### config.mk
export PLATFORM = asap7
export DESIGN_NAME = mips_commit_tracer_flat
export DESIGN_NICKNAME = d
export VERILOG_FILES = /design/src/rtl/mips_commit_tracer_pkg.sv /design/src/rtl/mips_commit_tracer_if.sv /design/src/rtl/mips_commit_tracer_fifo.sv /design/src/rtl/mips_commit_tracer.sv /design/src/flat_wrapper.sv
export SDC_FILE = /design/constraint.sdc
export NUM_CORES = 2
export LEC_CHECK = 0
export ABC_CLOCK_PERIOD_IN_PS = 540
export BUFFER_PORTS_ARGS = -buffer_cell BUFx2_ASAP7_75t_R
export CELL_PAD_IN_SITES_DETAIL_PLACEMENT = 0
export CELL_PAD_IN_SITES_GLOBAL_PLACEMENT = 1
export CORE_AREA = 1.2 1.2 43.7 35.4
export CORNER = BC
export DETAILED_ROUTE_END_ITERATION = 7
export DIE_AREA = 0 0 44.9 36.6
export PLACE_DENSITY_LB_ADDON = 0.1
export SLEW_MARGIN = 20
export SYNTH_ARGS = -nofsm -noshare
export SYNTH_HDL_FRONTEND = slang
export SYNTH_SLANG_ARGS = --single-unit
### constraint.sdc
# times in ps, capacitances in fF
create_clock -name clk -period 540 [get_ports clk]
set_input_delay 108 -clock clk [delete_from_list [all_inputs] [get_ports clk]]
set_output_delay 108 -clock clk [all_outputs]
set_load 1 [all_outputs]
### src/rtl/mips_commit_tracer_pkg.sv
// Shared definitions for the commit-side trace sink: record type codes,
// header layout, buffered entry format and serialiser state encoding.
package mips_trace_pkg;

  localparam logic TRACE_REG   = 1'b0;
  localparam logic TRACE_MEM   = 1'b1;
  localparam int   TRACE_SEQ_W = 23;

  localparam int HDR_TYPE_BIT = 31;
  localparam int HDR_SEQ_LSB  = 8;
  localparam int HDR_REG_LSB  = 0;

  localparam int REG_W   = 5;
  localparam int WORD_W  = 32;
  localparam int ENTRY_W = 1 + TRACE_SEQ_W + REG_W + 3 * WORD_W;  // 125 bits

  typedef struct packed {
    logic                   typ;
    logic [TRACE_SEQ_W-1:0] seq;
    logic [REG_W-1:0]       rd;
    logic [WORD_W-1:0]      pc;
    logic [WORD_W-1:0]      addr;
    logic [WORD_W-1:0]      data;
  } trace_entry_t;

  typedef enum logic [2:0] {
    S_IDLE = 3'd0,
    S_W0   = 3'd1,
    S_W1   = 3'd2,
    S_W2   = 3'd3,
    S_W3   = 3'd4
  } ser_state_e;

  function automatic logic [WORD_W-1:0] make_header(input trace_entry_t e);
    return {e.typ, e.seq, 3'b000, e.rd};
  endfunction

endpackage

### src/rtl/mips_commit_tracer_if.sv
// Commit-event inputs, record stream and drop status of the trace sink.
interface mips_commit_tracer_if;
  logic        wb_valid;
  logic [31:0] wb_pc;
  logic [4:0]  wb_reg;
  logic [31:0] wb_data;
  logic        mw_valid;
  logic [31:0] mw_pc;
  logic [31:0] mw_addr;
  logic [31:0] mw_data;
  logic        out_valid;
  logic        out_ready;
  logic [31:0] out_data;
  logic        out_last;
  logic        overflow;
  logic [15:0] drop_cnt;

  modport master (
    output wb_valid, wb_pc, wb_reg, wb_data,
    output mw_valid, mw_pc, mw_addr, mw_data,
    output out_ready,
    input  out_valid, out_data, out_last, overflow, drop_cnt
  );

  modport slave (
    input  wb_valid, wb_pc, wb_reg, wb_data,
    input  mw_valid, mw_pc, mw_addr, mw_data,
    input  out_ready,
    output out_valid, out_data, out_last, overflow, drop_cnt
  );
endinterface

### src/rtl/mips_commit_tracer_fifo.sv
// Trace entry FIFO: two ordered write ports (A lands before B), one read port,
// wrap-bit pointers and a registered occupancy count.
module trace_fifo
  import mips_trace_pkg::*;
#(
  parameter int DEPTH = 8
) (
  input  logic                         clk,
  input  logic                         reset,
  input  logic                         push_a_i,
  input  trace_entry_t                 entry_a_i,
  input  logic                         push_b_i,
  input  trace_entry_t                 entry_b_i,
  input  logic                         pop_i,
  output trace_entry_t                 head_o,
  output logic                         empty_o,
  output logic [$clog2(DEPTH):0]       count_o
);
  localparam int AW = $clog2(DEPTH);
  localparam int CW = AW + 1;

  trace_entry_t  mem_q [DEPTH];
  logic [CW-1:0] wptr_q, wptr_d, rptr_q, rptr_d, count_q, count_d;
  logic [CW-1:0] wptr_b;

  assign wptr_b = wptr_q + CW'(1);

  // NOTE: storage has no reset; the pointers alone define which entries are valid.
  always_ff @(posedge clk) begin
    if (push_a_i) mem_q[wptr_q[AW-1:0]] <= entry_a_i;
    if (push_b_i) mem_q[wptr_b[AW-1:0]] <= entry_b_i;
  end

  always_comb begin
    wptr_d  = wptr_q + CW'(push_a_i) + CW'(push_b_i);
    rptr_d  = rptr_q + CW'(pop_i);
    count_d = count_q + CW'(push_a_i) + CW'(push_b_i) - CW'(pop_i);
  end

  // NOTE: state registers use non-blocking assignment so every flop samples pre-edge values.
  always_ff @(posedge clk or negedge reset) begin
    if (!reset) begin
      wptr_q  <= '0;
      rptr_q  <= '0;
      count_q <= '0;
    end else begin
      wptr_q  <= wptr_d;
      rptr_q  <= rptr_d;
      count_q <= count_d;
    end
  end

  // Equal pointers including the wrap bit means empty; differing wrap bit means full.
  assign empty_o = (wptr_q == rptr_q);
  assign head_o  = mem_q[rptr_q[AW-1:0]];
  assign count_o = count_q;
endmodule

### src/rtl/mips_commit_tracer.sv
// Commit trace sink: filters WB/MEM commit events, numbers them, buffers them
// and serialises each one as a 4-word record on a valid/ready stream.
module mips_commit_tracer
  import mips_trace_pkg::*;
#(
  parameter int DEPTH = 8,
  parameter int SEQ_W = TRACE_SEQ_W
) (
  input  logic                 clk,
  input  logic                 reset,
  mips_commit_tracer_if.slave  bus
);
  localparam int CW = $clog2(DEPTH) + 1;

  logic             wb_ev, mw_ev;
  logic [1:0]       n_ev, n_acc, n_drop;
  logic [CW-1:0]    count, free;
  logic             empty, push_a, push_b, pop, fire;
  trace_entry_t     entry_a, entry_b, head;
  logic [SEQ_W-1:0] seq_q, seq_d;
  logic [15:0]      drop_q, drop_d;
  logic [16:0]      drop_sum;
  logic             overflow_q, overflow_d;
  ser_state_e       state_q, state_d;

  assign wb_ev = bus.wb_valid && (bus.wb_reg != 5'd0);
  assign mw_ev = bus.mw_valid;
  assign free  = CW'(DEPTH) - count;

  // Admission looks only at the registered count, so a same-cycle pop never frees a slot.
  always_comb begin
    n_ev = {1'b0, wb_ev} + {1'b0, mw_ev};
    if (free >= CW'(2))      n_acc = n_ev;
    else if (free == CW'(1)) n_acc = (n_ev != 2'd0) ? 2'd1 : 2'd0;
    else                     n_acc = 2'd0;
    n_drop = n_ev - n_acc;
  end

  assign push_a = (n_acc != 2'd0);
  assign push_b = (n_acc == 2'd2);

  // Port A carries the first event of the cycle; port B only ever carries a store behind a WB.
  always_comb begin
    entry_a      = '0;
    entry_a.typ  = wb_ev ? TRACE_REG : TRACE_MEM;
    entry_a.seq  = seq_q;
    entry_a.rd   = wb_ev ? bus.wb_reg : 5'd0;
    entry_a.pc   = wb_ev ? bus.wb_pc : bus.mw_pc;
    entry_a.addr = wb_ev ? 32'd0 : bus.mw_addr;
    entry_a.data = wb_ev ? bus.wb_data : bus.mw_data;
    entry_b      = '0;
    entry_b.typ  = TRACE_MEM;
    entry_b.seq  = seq_q + SEQ_W'(1);
    entry_b.pc   = bus.mw_pc;
    entry_b.addr = bus.mw_addr;
    entry_b.data = bus.mw_data;
  end

  always_comb begin
    seq_d      = seq_q + SEQ_W'(n_ev);
    drop_sum   = {1'b0, drop_q} + {15'b0, n_drop};
    drop_d     = drop_sum[16] ? 16'hFFFF : drop_sum[15:0];
    overflow_d = overflow_q || (n_drop != 2'd0);
  end

  trace_fifo #(.DEPTH(DEPTH)) u_fifo (
    .clk       (clk),
    .reset     (reset),
    .push_a_i  (push_a),
    .entry_a_i (entry_a),
    .push_b_i  (push_b),
    .entry_b_i (entry_b),
    .pop_i     (pop),
    .head_o    (head),
    .empty_o   (empty),
    .count_o   (count)
  );

  assign fire = bus.out_valid && bus.out_ready;

  // NOTE: defaults first so every path assigns every output and no latch is inferred.
  always_comb begin
    state_d = state_q;
    pop     = 1'b0;
    unique case (state_q)
      S_IDLE: if (!empty || push_a) state_d = S_W0;
      S_W0:   if (fire) state_d = S_W1;
      S_W1:   if (fire) state_d = S_W2;
      S_W2:   if (fire) state_d = S_W3;
      S_W3: begin
        if (fire) begin
          pop     = 1'b1;
          state_d = ((count > CW'(1)) || push_a) ? S_W0 : S_IDLE;
        end
      end
      default: state_d = S_IDLE;
    endcase
  end

  always_ff @(posedge clk or negedge reset) begin
    if (!reset) begin
      state_q    <= S_IDLE;
      seq_q      <= '0;
      drop_q     <= '0;
      overflow_q <= 1'b0;
    end else begin
      state_q    <= state_d;
      seq_q      <= seq_d;
      drop_q     <= drop_d;
      overflow_q <= overflow_d;
    end
  end

  // Outputs decode straight from the state register, so reset drops out_valid at once.
  always_comb begin
    bus.out_data = 32'd0;
    unique case (state_q)
      S_W0:    bus.out_data = make_header(head);
      S_W1:    bus.out_data = head.pc;
      S_W2:    bus.out_data = head.addr;
      S_W3:    bus.out_data = head.data;
      default: bus.out_data = 32'd0;
    endcase
  end

  assign bus.out_valid = (state_q != S_IDLE);
  assign bus.out_last  = (state_q == S_W3);
  assign bus.overflow  = overflow_q;
  assign bus.drop_cnt  = drop_q;
endmodule

### src/flat_wrapper.sv
// flat-port wrapper written by rule: the top's interface ports become plain ports
module mips_commit_tracer_flat import mips_trace_pkg::*;
#(
  parameter int DEPTH = 8,
  parameter int SEQ_W = TRACE_SEQ_W
)
  (clk, reset, bus_wb_valid, bus_wb_pc, bus_wb_reg, bus_wb_data, bus_mw_valid, bus_mw_pc, bus_mw_addr, bus_mw_data, bus_out_ready, bus_out_valid, bus_out_data, bus_out_last, bus_overflow, bus_drop_cnt);
  mips_commit_tracer_if bus_i ();
  input  logic clk;
  input  logic reset;
  input wire logic [$bits(bus_i.wb_valid)-1:0] bus_wb_valid;
  input wire logic [$bits(bus_i.wb_pc)-1:0] bus_wb_pc;
  input wire logic [$bits(bus_i.wb_reg)-1:0] bus_wb_reg;
  input wire logic [$bits(bus_i.wb_data)-1:0] bus_wb_data;
  input wire logic [$bits(bus_i.mw_valid)-1:0] bus_mw_valid;
  input wire logic [$bits(bus_i.mw_pc)-1:0] bus_mw_pc;
  input wire logic [$bits(bus_i.mw_addr)-1:0] bus_mw_addr;
  input wire logic [$bits(bus_i.mw_data)-1:0] bus_mw_data;
  input wire logic [$bits(bus_i.out_ready)-1:0] bus_out_ready;
  output wire logic [$bits(bus_i.out_valid)-1:0] bus_out_valid;
  output wire logic [$bits(bus_i.out_data)-1:0] bus_out_data;
  output wire logic [$bits(bus_i.out_last)-1:0] bus_out_last;
  output wire logic [$bits(bus_i.overflow)-1:0] bus_overflow;
  output wire logic [$bits(bus_i.drop_cnt)-1:0] bus_drop_cnt;
  assign bus_i.wb_valid = bus_wb_valid;
  assign bus_i.wb_pc = bus_wb_pc;
  assign bus_i.wb_reg = bus_wb_reg;
  assign bus_i.wb_data = bus_wb_data;
  assign bus_i.mw_valid = bus_mw_valid;
  assign bus_i.mw_pc = bus_mw_pc;
  assign bus_i.mw_addr = bus_mw_addr;
  assign bus_i.mw_data = bus_mw_data;
  assign bus_i.out_ready = bus_out_ready;
  assign bus_out_valid = bus_i.out_valid;
  assign bus_out_data = bus_i.out_data;
  assign bus_out_last = bus_i.out_last;
  assign bus_overflow = bus_i.overflow;
  assign bus_drop_cnt = bus_i.drop_cnt;
  mips_commit_tracer #(.DEPTH(DEPTH), .SEQ_W(SEQ_W)) u_core (.clk(clk), .reset(reset), .bus(bus_i));
endmodule
### asap7_excerpts/config.mk
# Some lines of asap7/config.mk
# The design's config.mk overrides what is set with ?=.
export DONT_USE_CELLS          = *x1p*_ASAP7* *xp*_ASAP7*
export DONT_USE_CELLS          += SDF* ICG*
export PLACE_DENSITY ?= 0.60
export MIN_ROUTING_LAYER       ?= M2
export MIN_CLK_ROUTING_LAYER   ?= M4
export MAX_ROUTING_LAYER       ?= M7
### asap7_excerpts/tech.lef
# Some lines of asap7/lef/asap7_tech_1x_201209.lef
LAYER M2
  TYPE ROUTING ;
  DIRECTION HORIZONTAL ;
  WIDTH 0.018 ;
  PITCH 0.045 0.036 ;
END M2
LAYER M3
  TYPE ROUTING ;
  DIRECTION VERTICAL ;
  PITCH 0.036 ;
  WIDTH 0.018 ;
END M3
LAYER M4
  TYPE ROUTING ;
  DIRECTION HORIZONTAL ;
  PITCH 0.048 ;
  WIDTH 0.024 ;
END M4
LAYER M5
  TYPE ROUTING ;
  DIRECTION VERTICAL ;
  PITCH 0.048 ;
  WIDTH 0.024 ;
END M5
LAYER M6
  TYPE ROUTING ;
  DIRECTION HORIZONTAL ;
  PITCH 0.064 ;
  WIDTH 0.032 ;
END M6
LAYER M7
  TYPE ROUTING ;
  DIRECTION VERTICAL ;
  PITCH 0.064 ;
  WIDTH 0.032 ;
  TYPE ROUTING ;
  DIRECTION VERTICAL ;
END M7
# Some lines of asap7/lef/asap7sc7p5t_28_R_1x_220121a.lef
SITE asap7sc7p5t
  CLASS CORE ;
  SIZE 0.054 BY 0.270 ;
END asap7sc7p5t
### asap7_excerpts/setRC.tcl
# Some lines of asap7/setRC.tcl
# kohm/um and fF/um, for estimates until the routed wires are extracted.
set_layer_rc -layer M2 -resistance 4.62311E-02 -capacitance 1.84542E-01
set_layer_rc -layer M3 -resistance 3.63251E-02 -capacitance 1.53955E-01
set_layer_rc -layer M4 -resistance 2.03083E-02 -capacitance 1.89434E-01
set_layer_rc -layer M5 -resistance 1.93005E-02 -capacitance 1.71593E-01
set_layer_rc -layer M6 -resistance 1.18619E-02 -capacitance 1.76146E-01
set_layer_rc -layer M7 -resistance 1.25311E-02 -capacitance 1.47030E-01
set_wire_rc -signal -resistance 3.23151E-02 -capacitance 1.73323E-01
set_wire_rc -clock -resistance 5.13971E-02 -capacitance 1.44549E-01
### asap7_excerpts/cells.lib
/* Parts of the Liberty data used for synthesis and timing (excerpt, values as in the source).
   Cells: for some kinds of gate, the type with the most total area after synthesis. Some cells of
   the worst setup path after synthesis are included. Delay tables are given for some arcs of that
   path, cut to the rows and columns near its slews and loads. Of an arc's conditions, only those
   that set its delay on the path are kept. All files have the units and conditions of the first.
   Other cells, attributes and tables are omitted. */
/* asap7/lib/NLDM/asap7sc7p5t_AO_RVT_FF_nldm_211120.lib.gz */
library (asap7sc7p5t_AO_RVT_FF_nldm_211120) {
  delay_model : table_lookup;
  capacitive_load_unit (1,ff);
  leakage_power_unit : "1pW";
  time_unit : "1ps";
  voltage_unit : "1V";
  nom_temperature : 0;
  nom_voltage : 0.77;
  operating_conditions (PVT_0P77V_0C) {
    process : 1;
    temperature : 0;
    voltage : 0.77;
  }
  cell (AO32x1_ASAP7_75t_R) {
    area : 0.11664;
    leakage_power () {
      value : 81.0493;
    }
    pin (Y) {
      direction : output;
      function : "(A1 * A2 * A3) + (B1 * B2)";
    }
    pin (A1) {
      direction : input;
      capacitance : 0.555933;
    }
    pin (A2) {
      direction : input;
      capacitance : 0.469737;
    }
    pin (A3) {
      direction : input;
      capacitance : 0.517448;
    }
    pin (B1) {
      direction : input;
      capacitance : 0.485909;
    }
    pin (B2) {
      direction : input;
      capacitance : 0.443089;
    }
  }
}
/* asap7/lib/NLDM/asap7sc7p5t_INVBUF_RVT_FF_nldm_220122.lib.gz */
library (asap7sc7p5t_INVBUF_RVT_FF_nldm_211120) {
  lu_table_template (delay_template_7x7_x1) {
    variable_1 : input_net_transition;
    variable_2 : total_output_net_capacitance;
  }
  cell (BUFx2_ASAP7_75t_R) {
    area : 0.0729;
    leakage_power () {
      value : 86.9786;
    }
    pin (Y) {
      direction : output;
      function : "A";
    }
    pin (A) {
      direction : input;
      capacitance : 0.577042;
    }
  }
  cell (INVx3_ASAP7_75t_R) {
    area : 0.0729;
    pin (Y) {
      direction : output;
      function : "!A";
      timing () {
        related_pin : "A";
        timing_sense : negative_unate;
        timing_type : combinational;
        cell_rise (delay_template_7x7_x1) {
          index_1 ("10, 20");
          index_2 ("2.88, 5.76");
          values ( \
            "7.24391, 9.95335", \
            "9.47072, 13.0249" \
          );
        }
      }
    }
    pin (A) {
      direction : input;
      capacitance : 1.95945;
    }
  }
}
/* asap7/lib/NLDM/asap7sc7p5t_OA_RVT_FF_nldm_211120.lib.gz */
library (asap7sc7p5t_OA_RVT_FF_nldm_211120) {
  cell (OA211x2_ASAP7_75t_R) {
    area : 0.11664;
    leakage_power () {
      value : 109.87;
    }
    pin (Y) {
      direction : output;
      function : "(A1 * B * C) + (A2 * B * C)";
    }
    pin (A1) {
      direction : input;
      capacitance : 0.541166;
    }
    pin (A2) {
      direction : input;
      capacitance : 0.570419;
    }
    pin (B) {
      direction : input;
      capacitance : 0.437017;
    }
    pin (C) {
      direction : input;
      capacitance : 0.447261;
    }
  }
}
/* asap7/lib/NLDM/asap7sc7p5t_SIMPLE_RVT_FF_nldm_211120.lib.gz */
library (asap7sc7p5t_SIMPLE_RVT_FF_nldm_250407) {
  lu_table_template (delay_template_7x7) {
    variable_1 : input_net_transition;
    variable_2 : total_output_net_capacitance;
  }
  cell (FAx1_ASAP7_75t_R) {
    area : 0.20412;
    pin (CON) {
      direction : output;
      function : "(!A * !B) + (!A * !CI) + (!B * !CI)";
      timing () {
        related_pin : "CI";
        timing_sense : negative_unate;
        timing_type : combinational;
        when : "(A * !B)";
        cell_fall (delay_template_7x7) {
          index_1 ("10, 20");
          index_2 ("2.88, 5.76");
          values ( \
            "21.48, 33.2613", \
            "24.4997, 36.3204" \
          );
        }
      }
    }
    pin (SN) {
      direction : output;
      function : "(A * B * !CI) + (A * !B * CI) + (!A * B * CI) + (!A * !B * !CI)";
    }
    pin (A) {
      direction : input;
      capacitance : 2.04328;
    }
    pin (B) {
      direction : input;
      capacitance : 2.24198;
    }
    pin (CI) {
      direction : input;
      capacitance : 1.65129;
    }
  }
  cell (NAND2x1_ASAP7_75t_R) {
    area : 0.08748;
    cell_leakage_power : 73.0228;
    leakage_power () {
      value : 73.0228;
    }
    pin (Y) {
      direction : output;
      function : "(!A) + (!B)";
    }
    pin (A) {
      direction : input;
      capacitance : 1.07898;
    }
    pin (B) {
      direction : input;
      capacitance : 1.08055;
    }
  }
  cell (NAND2x2_ASAP7_75t_R) {
    area : 0.1458;
    pin (Y) {
      direction : output;
      function : "(!A) + (!B)";
      timing () {
        related_pin : "B";
        timing_sense : negative_unate;
        timing_type : combinational;
        cell_fall (delay_template_7x7) {
          index_1 ("5, 10, 20");
          index_2 ("2.88, 5.76, 11.52");
          values ( \
            "6.74077, 9.7204, 15.5943", \
            "8.18775, 11.2237, 17.1119", \
            "10.1078, 13.9841, 20.1783" \
          );
        }
      }
    }
    pin (A) {
      direction : input;
      capacitance : 2.09909;
    }
    pin (B) {
      direction : input;
      capacitance : 2.22176;
    }
  }
  cell (OR3x1_ASAP7_75t_R) {
    area : 0.08748;
    pin (Y) {
      direction : output;
      function : "(A) + (B) + (C)";
      timing () {
        related_pin : "B";
        timing_sense : positive_unate;
        timing_type : combinational;
        cell_fall (delay_template_7x7) {
          index_1 ("20, 40");
          index_2 ("1.44, 2.88, 5.76");
          values ( \
            "25.0305, 29.2927, 36.6892", \
            "28.6273, 33.0291, 40.5594" \
          );
        }
      }
    }
    pin (A) {
      direction : input;
      capacitance : 0.653695;
    }
    pin (B) {
      direction : input;
      capacitance : 0.613187;
    }
    pin (C) {
      direction : input;
      capacitance : 0.646268;
    }
  }
  cell (XNOR2x2_ASAP7_75t_R) {
    area : 0.16038;
    pin (Y) {
      direction : output;
      function : "(A * B) + (!A * !B)";
      timing () {
        related_pin : "B";
        timing_sense : non_unate;
        timing_type : combinational;
        cell_rise (delay_template_7x7) {
          index_1 ("10, 20");
          index_2 ("1.44, 2.88, 5.76");
          values ( \
            "21.748, 24.0141, 28.081", \
            "24.3823, 26.647, 30.717" \
          );
        }
      }
    }
    pin (A) {
      direction : input;
      capacitance : 1.08224;
    }
    pin (B) {
      direction : input;
      capacitance : 1.01434;
    }
  }
}
/* asap7/lib/NLDM/asap7sc7p5t_SEQ_RVT_FF_nldm_220123.lib */
library (asap7sc7p5t_SEQ_RVT_FF_nldm_220123) {
  cell (DFFHQNx1_ASAP7_75t_R) {
    area : 0.2916;
    leakage_power () {
      value : 150.698;
    }
    pin (QN) {
      direction : output;
      function : "IQN";
    }
    pin (CLK) {
      direction : input;
      capacitance : 0.52201;
    }
    pin (D) {
      direction : input;
      capacitance : 0.62135;
    }
    ff (IQN,IQNN) {
      clocked_on : "CLK";
      next_state : "!D";
    }
  }
}
The excerpt's cells in the synthesized netlist
{"cell_type": "DFFHQNx1", "count": 1000, "area_um2": 291.600}
{"cell_type": "AO32x1", "count": 660, "area_um2": 76.982}
{"cell_type": "OA211x2", "count": 575, "area_um2": 67.068}
{"cell_type": "NAND2x1", "count": 566, "area_um2": 49.514}
{"cell_type": "BUFx2", "count": 545, "area_um2": 39.730}
{"cell_type": "OR3x1", "count": 301, "area_um2": 26.331}
{"cell_type": "XNOR2x2", "count": 34, "area_um2": 5.453}
{"cell_type": "FAx1", "count": 5, "area_um2": 1.021}
{"cell_type": "NAND2x2", "count": 3, "area_um2": 0.437}
{"cell_type": "INVx3", "count": 1, "area_um2": 0.073}
{"cell_type": "other types (36)", "count": 2421, "area_um2": 215.944}
{"cell_type": "total", "count": 6111, "area_um2": 774.154}

Cell delays on the worst setup path before layout
No wires, ideal clock.
{"block": "synth_launch", "path_type": "input to register", "port_arrival_ps": 108.0}
{"cell_type": "OR5x2", "arc": "E to Y", "edge_in_out": "rise to rise", "input_slew_ps": 0.0, "fanout": 4, "load_fF": 3.95, "arc_delay_ps": 19.6, "t_out_ps": 127.6}
{"cell_type": "NAND2x2", "arc": "B to Y", "edge_in_out": "rise to fall", "input_slew_ps": 16.0, "fanout": 4, "load_fF": 3.72, "arc_delay_ps": 10.4, "t_out_ps": 137.9}
{"cell_type": "INVx3", "arc": "A to Y", "edge_in_out": "fall to rise", "input_slew_ps": 13.6, "fanout": 6, "load_fF": 5.36, "arc_delay_ps": 10.6, "t_out_ps": 148.6}
{"cell_type": "FAx1", "arc": "CI to CON", "edge_in_out": "rise to fall", "input_slew_ps": 13.9, "fanout": 4, "load_fF": 3.44, "arc_delay_ps": 25.0, "t_out_ps": 173.5}
{"cell_type": "OR5x1", "arc": "A to Y", "edge_in_out": "fall to fall", "input_slew_ps": 42.7, "fanout": 5, "load_fF": 4.07, "arc_delay_ps": 45.7, "t_out_ps": 219.3}
{"cell_type": "OR3x1", "arc": "B to Y", "edge_in_out": "fall to fall", "input_slew_ps": 28.6, "fanout": 4, "load_fF": 3.18, "arc_delay_ps": 31.7, "t_out_ps": 251.0}
{"cell_type": "OR3x1", "arc": "B to Y", "edge_in_out": "fall to fall", "input_slew_ps": 20.7, "fanout": 3, "load_fF": 2.14, "arc_delay_ps": 27.2, "t_out_ps": 278.2}
{"cell_type": "OR3x1", "arc": "C to Y", "edge_in_out": "fall to fall", "input_slew_ps": 15.8, "fanout": 2, "load_fF": 2.02, "arc_delay_ps": 25.9, "t_out_ps": 304.1}
{"cell_type": "NOR2x1", "arc": "B to Y", "edge_in_out": "fall to rise", "input_slew_ps": 15.1, "fanout": 1, "load_fF": 1.01, "arc_delay_ps": 9.2, "t_out_ps": 313.3}
{"cell_type": "XNOR2x2", "arc": "B to Y", "edge_in_out": "rise to rise", "input_slew_ps": 12.5, "fanout": 1, "load_fF": 0.62, "arc_delay_ps": 21.1, "t_out_ps": 334.4}
{"block": "synth_capture", "arrival_time_ps": 334.4, "t_required_ps": 525.3, "path_slack_ps": 190.9}

==> run summary <==
Outcome - finished with violations
Failing checks - setup timing
Drt drc - 0
Wire length on M2 - 8680 microns
Int Pwr - 10.7 mW
Startpoint Class - flop
Slew Limit Headroom - 8.60%
Io pins - 221
Gr usage total - 17.7%
Mapped Avg Cell Area - 0.127 sq um
CP Capture Type - output port
CP delay by family, top - flip-flops
Area grow syn2layout - 2.06%
Per-cell routed wire length - 4.04 microns
Vias in the first global route - 52,700
Critical path class - reg -> out
Max Clock Freq - 1800 MHz
Core Box Area - 1440 sq um
Worst-path fanout max - 79
Sequential share of power - 36.6%
Final setup fails - 6
Vias per cell - 10.2
Adder-cell share of the synthesized area - 0.132%
Final Power - 17.2 mW
CP Data Arrival Time - 447 ps
CTS Hold Bufs - 0
Reg-to-reg endpoint - u_core.seq_q[22]
Net count, final - 6,114
Post-synthesis xor/xnor area fraction - 0.912%
Layout cell share with drive strength beyond 1 - 21.7%
Iteration-0 DRC Markers - 2,252
Hold Path Origin - u_core.u_fifo.mem_q[5][106]
Hold path endpoint - u_core.u_fifo.mem_q[5][106]
Leakage dissipation - 480 nW
Finished Layout Cells - 6,294
Synth unique cells - 46
Max-cap violations - 0
NetSw - 6.51 mW
CP most frequent cell - OR3x1
Post-Place Cells - 6,194
Root Buffer - BUFx8
Hold path cells - 1
Flop2flop setup slack - 131 ps
Simple-gate share of the synthesized area - 15.2%
H-tree level count - 2
Largest net degree at the start of global routing - 143
PwrDens - 21,800 nW/um^2
Clk buf depth - 3
WL final - 25,400 microns
Port Buffer Count - 220
Max stage delay on crit path - 79 ps
Final Hold Viols - 0
Antenna-violating nets left - 0
Slowest cell on the critical path - DFFASRHQNx1
Initial core utilization - 53.6%
Clock tree from TritonCTS - built
Die Height - 36.6 microns
Antenna diode count - 0
Worst hold path class - reg -> reg
Largest family of logic cells by synthesized area - compound AO/OA/AOI/OAI gates
Clock group share of total power - 12.8%
Worst-skew pair later-pin latency - 88 ps
Tmin final - 555 ps
Final slew viol count - 0
RSZ-0062 raised after global routing - no
DR vias - 64,300
TritonRoute pass-1 iters - 5
M4 WL post-DR - 4530 microns
Cell area after synthesis - 774 sq um
Least-Margin Pin Slew - 292 ps
Post-route clock skew - 10.4 ps
Post-route cell area - 790 sq um
Worst EP required - 432 ps
R2R Path Start - u_core.seq_q[0]
Switching share of total power - 37.8%
Final GP Congestion - 0.590
GR Overflow Total - 0
CTS Buf Count - 53
CP bufs+invs - 3
First-pass GRT wire length - 35,200 microns
Row cnt - 126
Clk slew on worst S/H paths - 15 ps
Synth Register Bits - 1,055
Die footprint - 1640 sq um
VDD IR max - 8770 uV
Mapped Cells - 6,111
Tcrit/Tclk final - 103%
Setup WS post-layout - -14.7 ps
WL M3 - 11,300 microns
Compound-cell area share of the yosys netlist - 32.3%
Clock sinks - 1,055
Hold WS - 35.1 ps
Die X - 44.9 microns
Placed inst area - 766 sq um
R2R depth - 8
Post-synthesis sequential area ratio - 40.4%
Yosys warning total - 1
Critical-path cell list - BUFx3 -> BUFx6f -> OA211x2 -> OR3x1 -> AND3x1 -> OR3x1 -> BUFx2
Comb power frac - 50.6%
Crit path depth - 7
Post-DP HPWL - 14,800 microns
[synth_stat cells (all sizes together)]
cell type  number  area, sq um
INV           840         36.8
NOR2          180         15.7
AO21          610         53.6
OA21           12         1.22
BUF           633         49.3
AOI22           3        0.437
OR4            25         2.62
DFFASRHQN      55         20.8
AO221         163         23.8
OR2            39         3.41
TIEHI           1       0.0437
AOI21          17         1.98
XNOR2          34         5.45
OA222           1        0.175
DFFHQN       1000          292
NAND2         569         50.0
AND3          139         12.2
NOR3            1        0.160
OA22           23         3.35
AND5            3        0.700
OAI22          31         4.52
AND4           10         1.02
AO222          43         7.52
OR5             8        0.948
OA211         575         67.1
AO22            2        0.262
AO33           29         4.23
OR3           303         26.5
XOR2           10         1.60
NAND3           1        0.160
FA              5         1.02
OAI21          41         4.78
AND2           45         4.23
AO32          660         77.0
[layout by cell type (no fill, tap or decap), drive strengths merged]
cell type and instances:
AND2 45, AND3 139, AND4 10, AND5 3, AO21 610, AO22 2
AO221 163, AO222 43, AO32 660, AO33 29, AOI21 17, AOI22 3
BUF 437, CKINVDC 1, DFFASRHQN 55, DFFHQN 1000, FA 5, INV 848
NAND2 569, NAND3 1, NOR2 180, NOR3 1, OA21 12, OA211 575
OA22 23, OA222 1, OAI21 41, OAI22 31, OR2 39, OR3 303
OR4 25, OR5 8, TIEHI 55, XNOR2 34, XOR2 10
[stage by stage]
step                      worst slack (ps)  TNS [ps]  utilization (%)
after detailed placement              82.7         0             53.1
after global routing                0.0874         0             54.7
after floorplan                        191         0                -
after CTS                             2.70         0             54.6
final                                -14.7     -32.3             54.7
after global placement                82.9         0             53.1
[registers in the layout (all words and copies together) (netlist names)]
register	flops
u_core.u_fifo.mem_q	1000
u_core.seq_q	23
u_core.bus.drop_cnt	16
u_core.u_fifo.count_o	4
u_core.u_fifo.rptr_q	4
u_core.u_fifo.wptr_q	4
u_core.state_q	3
u_core.bus.overflow	1
[power groups by stage]
stage | clock network (mW) | registers, mW | logic [mW]
2_1_floorplan | 0 | 6.24 | 7.31
3_3_place_gp | 0 | 6.39 | 8.43
3_5_place_dp | 0 | 6.39 | 8.47
4_1_cts | 2.19 | 6.29 | 8.50
5_1_grt | 2.27 | 6.35 | 8.94
6_report | 2.20 | 6.29 | 8.71
[repair_timing]
item | in CTS | in global routing
setup buffers | 0 | 2
gates resized for setup | 0 | 4
setup endpoints to repair | 0 | 8
[how the worst max path moves through the flow]
stage / from / to / slack (ps)
after global routing: u_core.u_fifo.rptr_q[1] / bus_out_data[21] / 0.09
after CTS: u_core.u_fifo.rptr_q[1] / bus_out_data[17] / 3
after global placement: bus_wb_reg[0] / u_core.u_fifo.mem_q[3][122] / 83
after floorplan: bus_wb_reg[4] / u_core.seq_q[22] / 191
after detailed placement: bus_wb_reg[0] / u_core.u_fifo.mem_q[3][122] / 83
final: u_core.u_fifo.rptr_q[0] / bus_out_data[10] / -15
[worst reg2reg max path: stages (launching register included)]
cell	delay, ps
DFFASRHQNx1	84
INVx1	65
FAx1	51
OR5x1	57
OR3x1	40
OR3x1	34
OR3x1	28
NOR2x1	10
XNOR2x2	22
[cell type report]
| cell class | instances | area (sq um) |
|---|---|---|
| Sequential cell | 1055 | 312 |
| Fill cell | 7791 | 654 |
| Tap cell | 316 | 9.21 |
| Tie cell | 55 | 2.41 |
| Inverter | 840 | 36.8 |
| Clock buffer | 85 | 21.6 |
| Multi-Input combinational cell | 3582 | 376 |
| Clock inverter | 9 | 0.904 |
| Timing Repair Buffer | 352 | 30.9 |
[logic make-up after synthesis]
logic type      after synthesis
compound gates             2210
xor+xnor                     44
fa+ha+maj                     5
buf+inv                    1473
flops                      1055
other cells                   1
simple gates               1323
[per-layer routing]
metal | track usage, % | vias up | share of wire (%)
M7 | 0 | - | 0
M6 | 0 | 0 | 0.063
M5 | 3.92 | 16 | 3.6
M4 | 7.57 | 588 | 18
M3 | 33.0 | 6395 | 44
M2 | 42.5 | 35500 | 34
M1 | - | 21700 | -
Note: power is estimated with default switching activity, not from simulation.
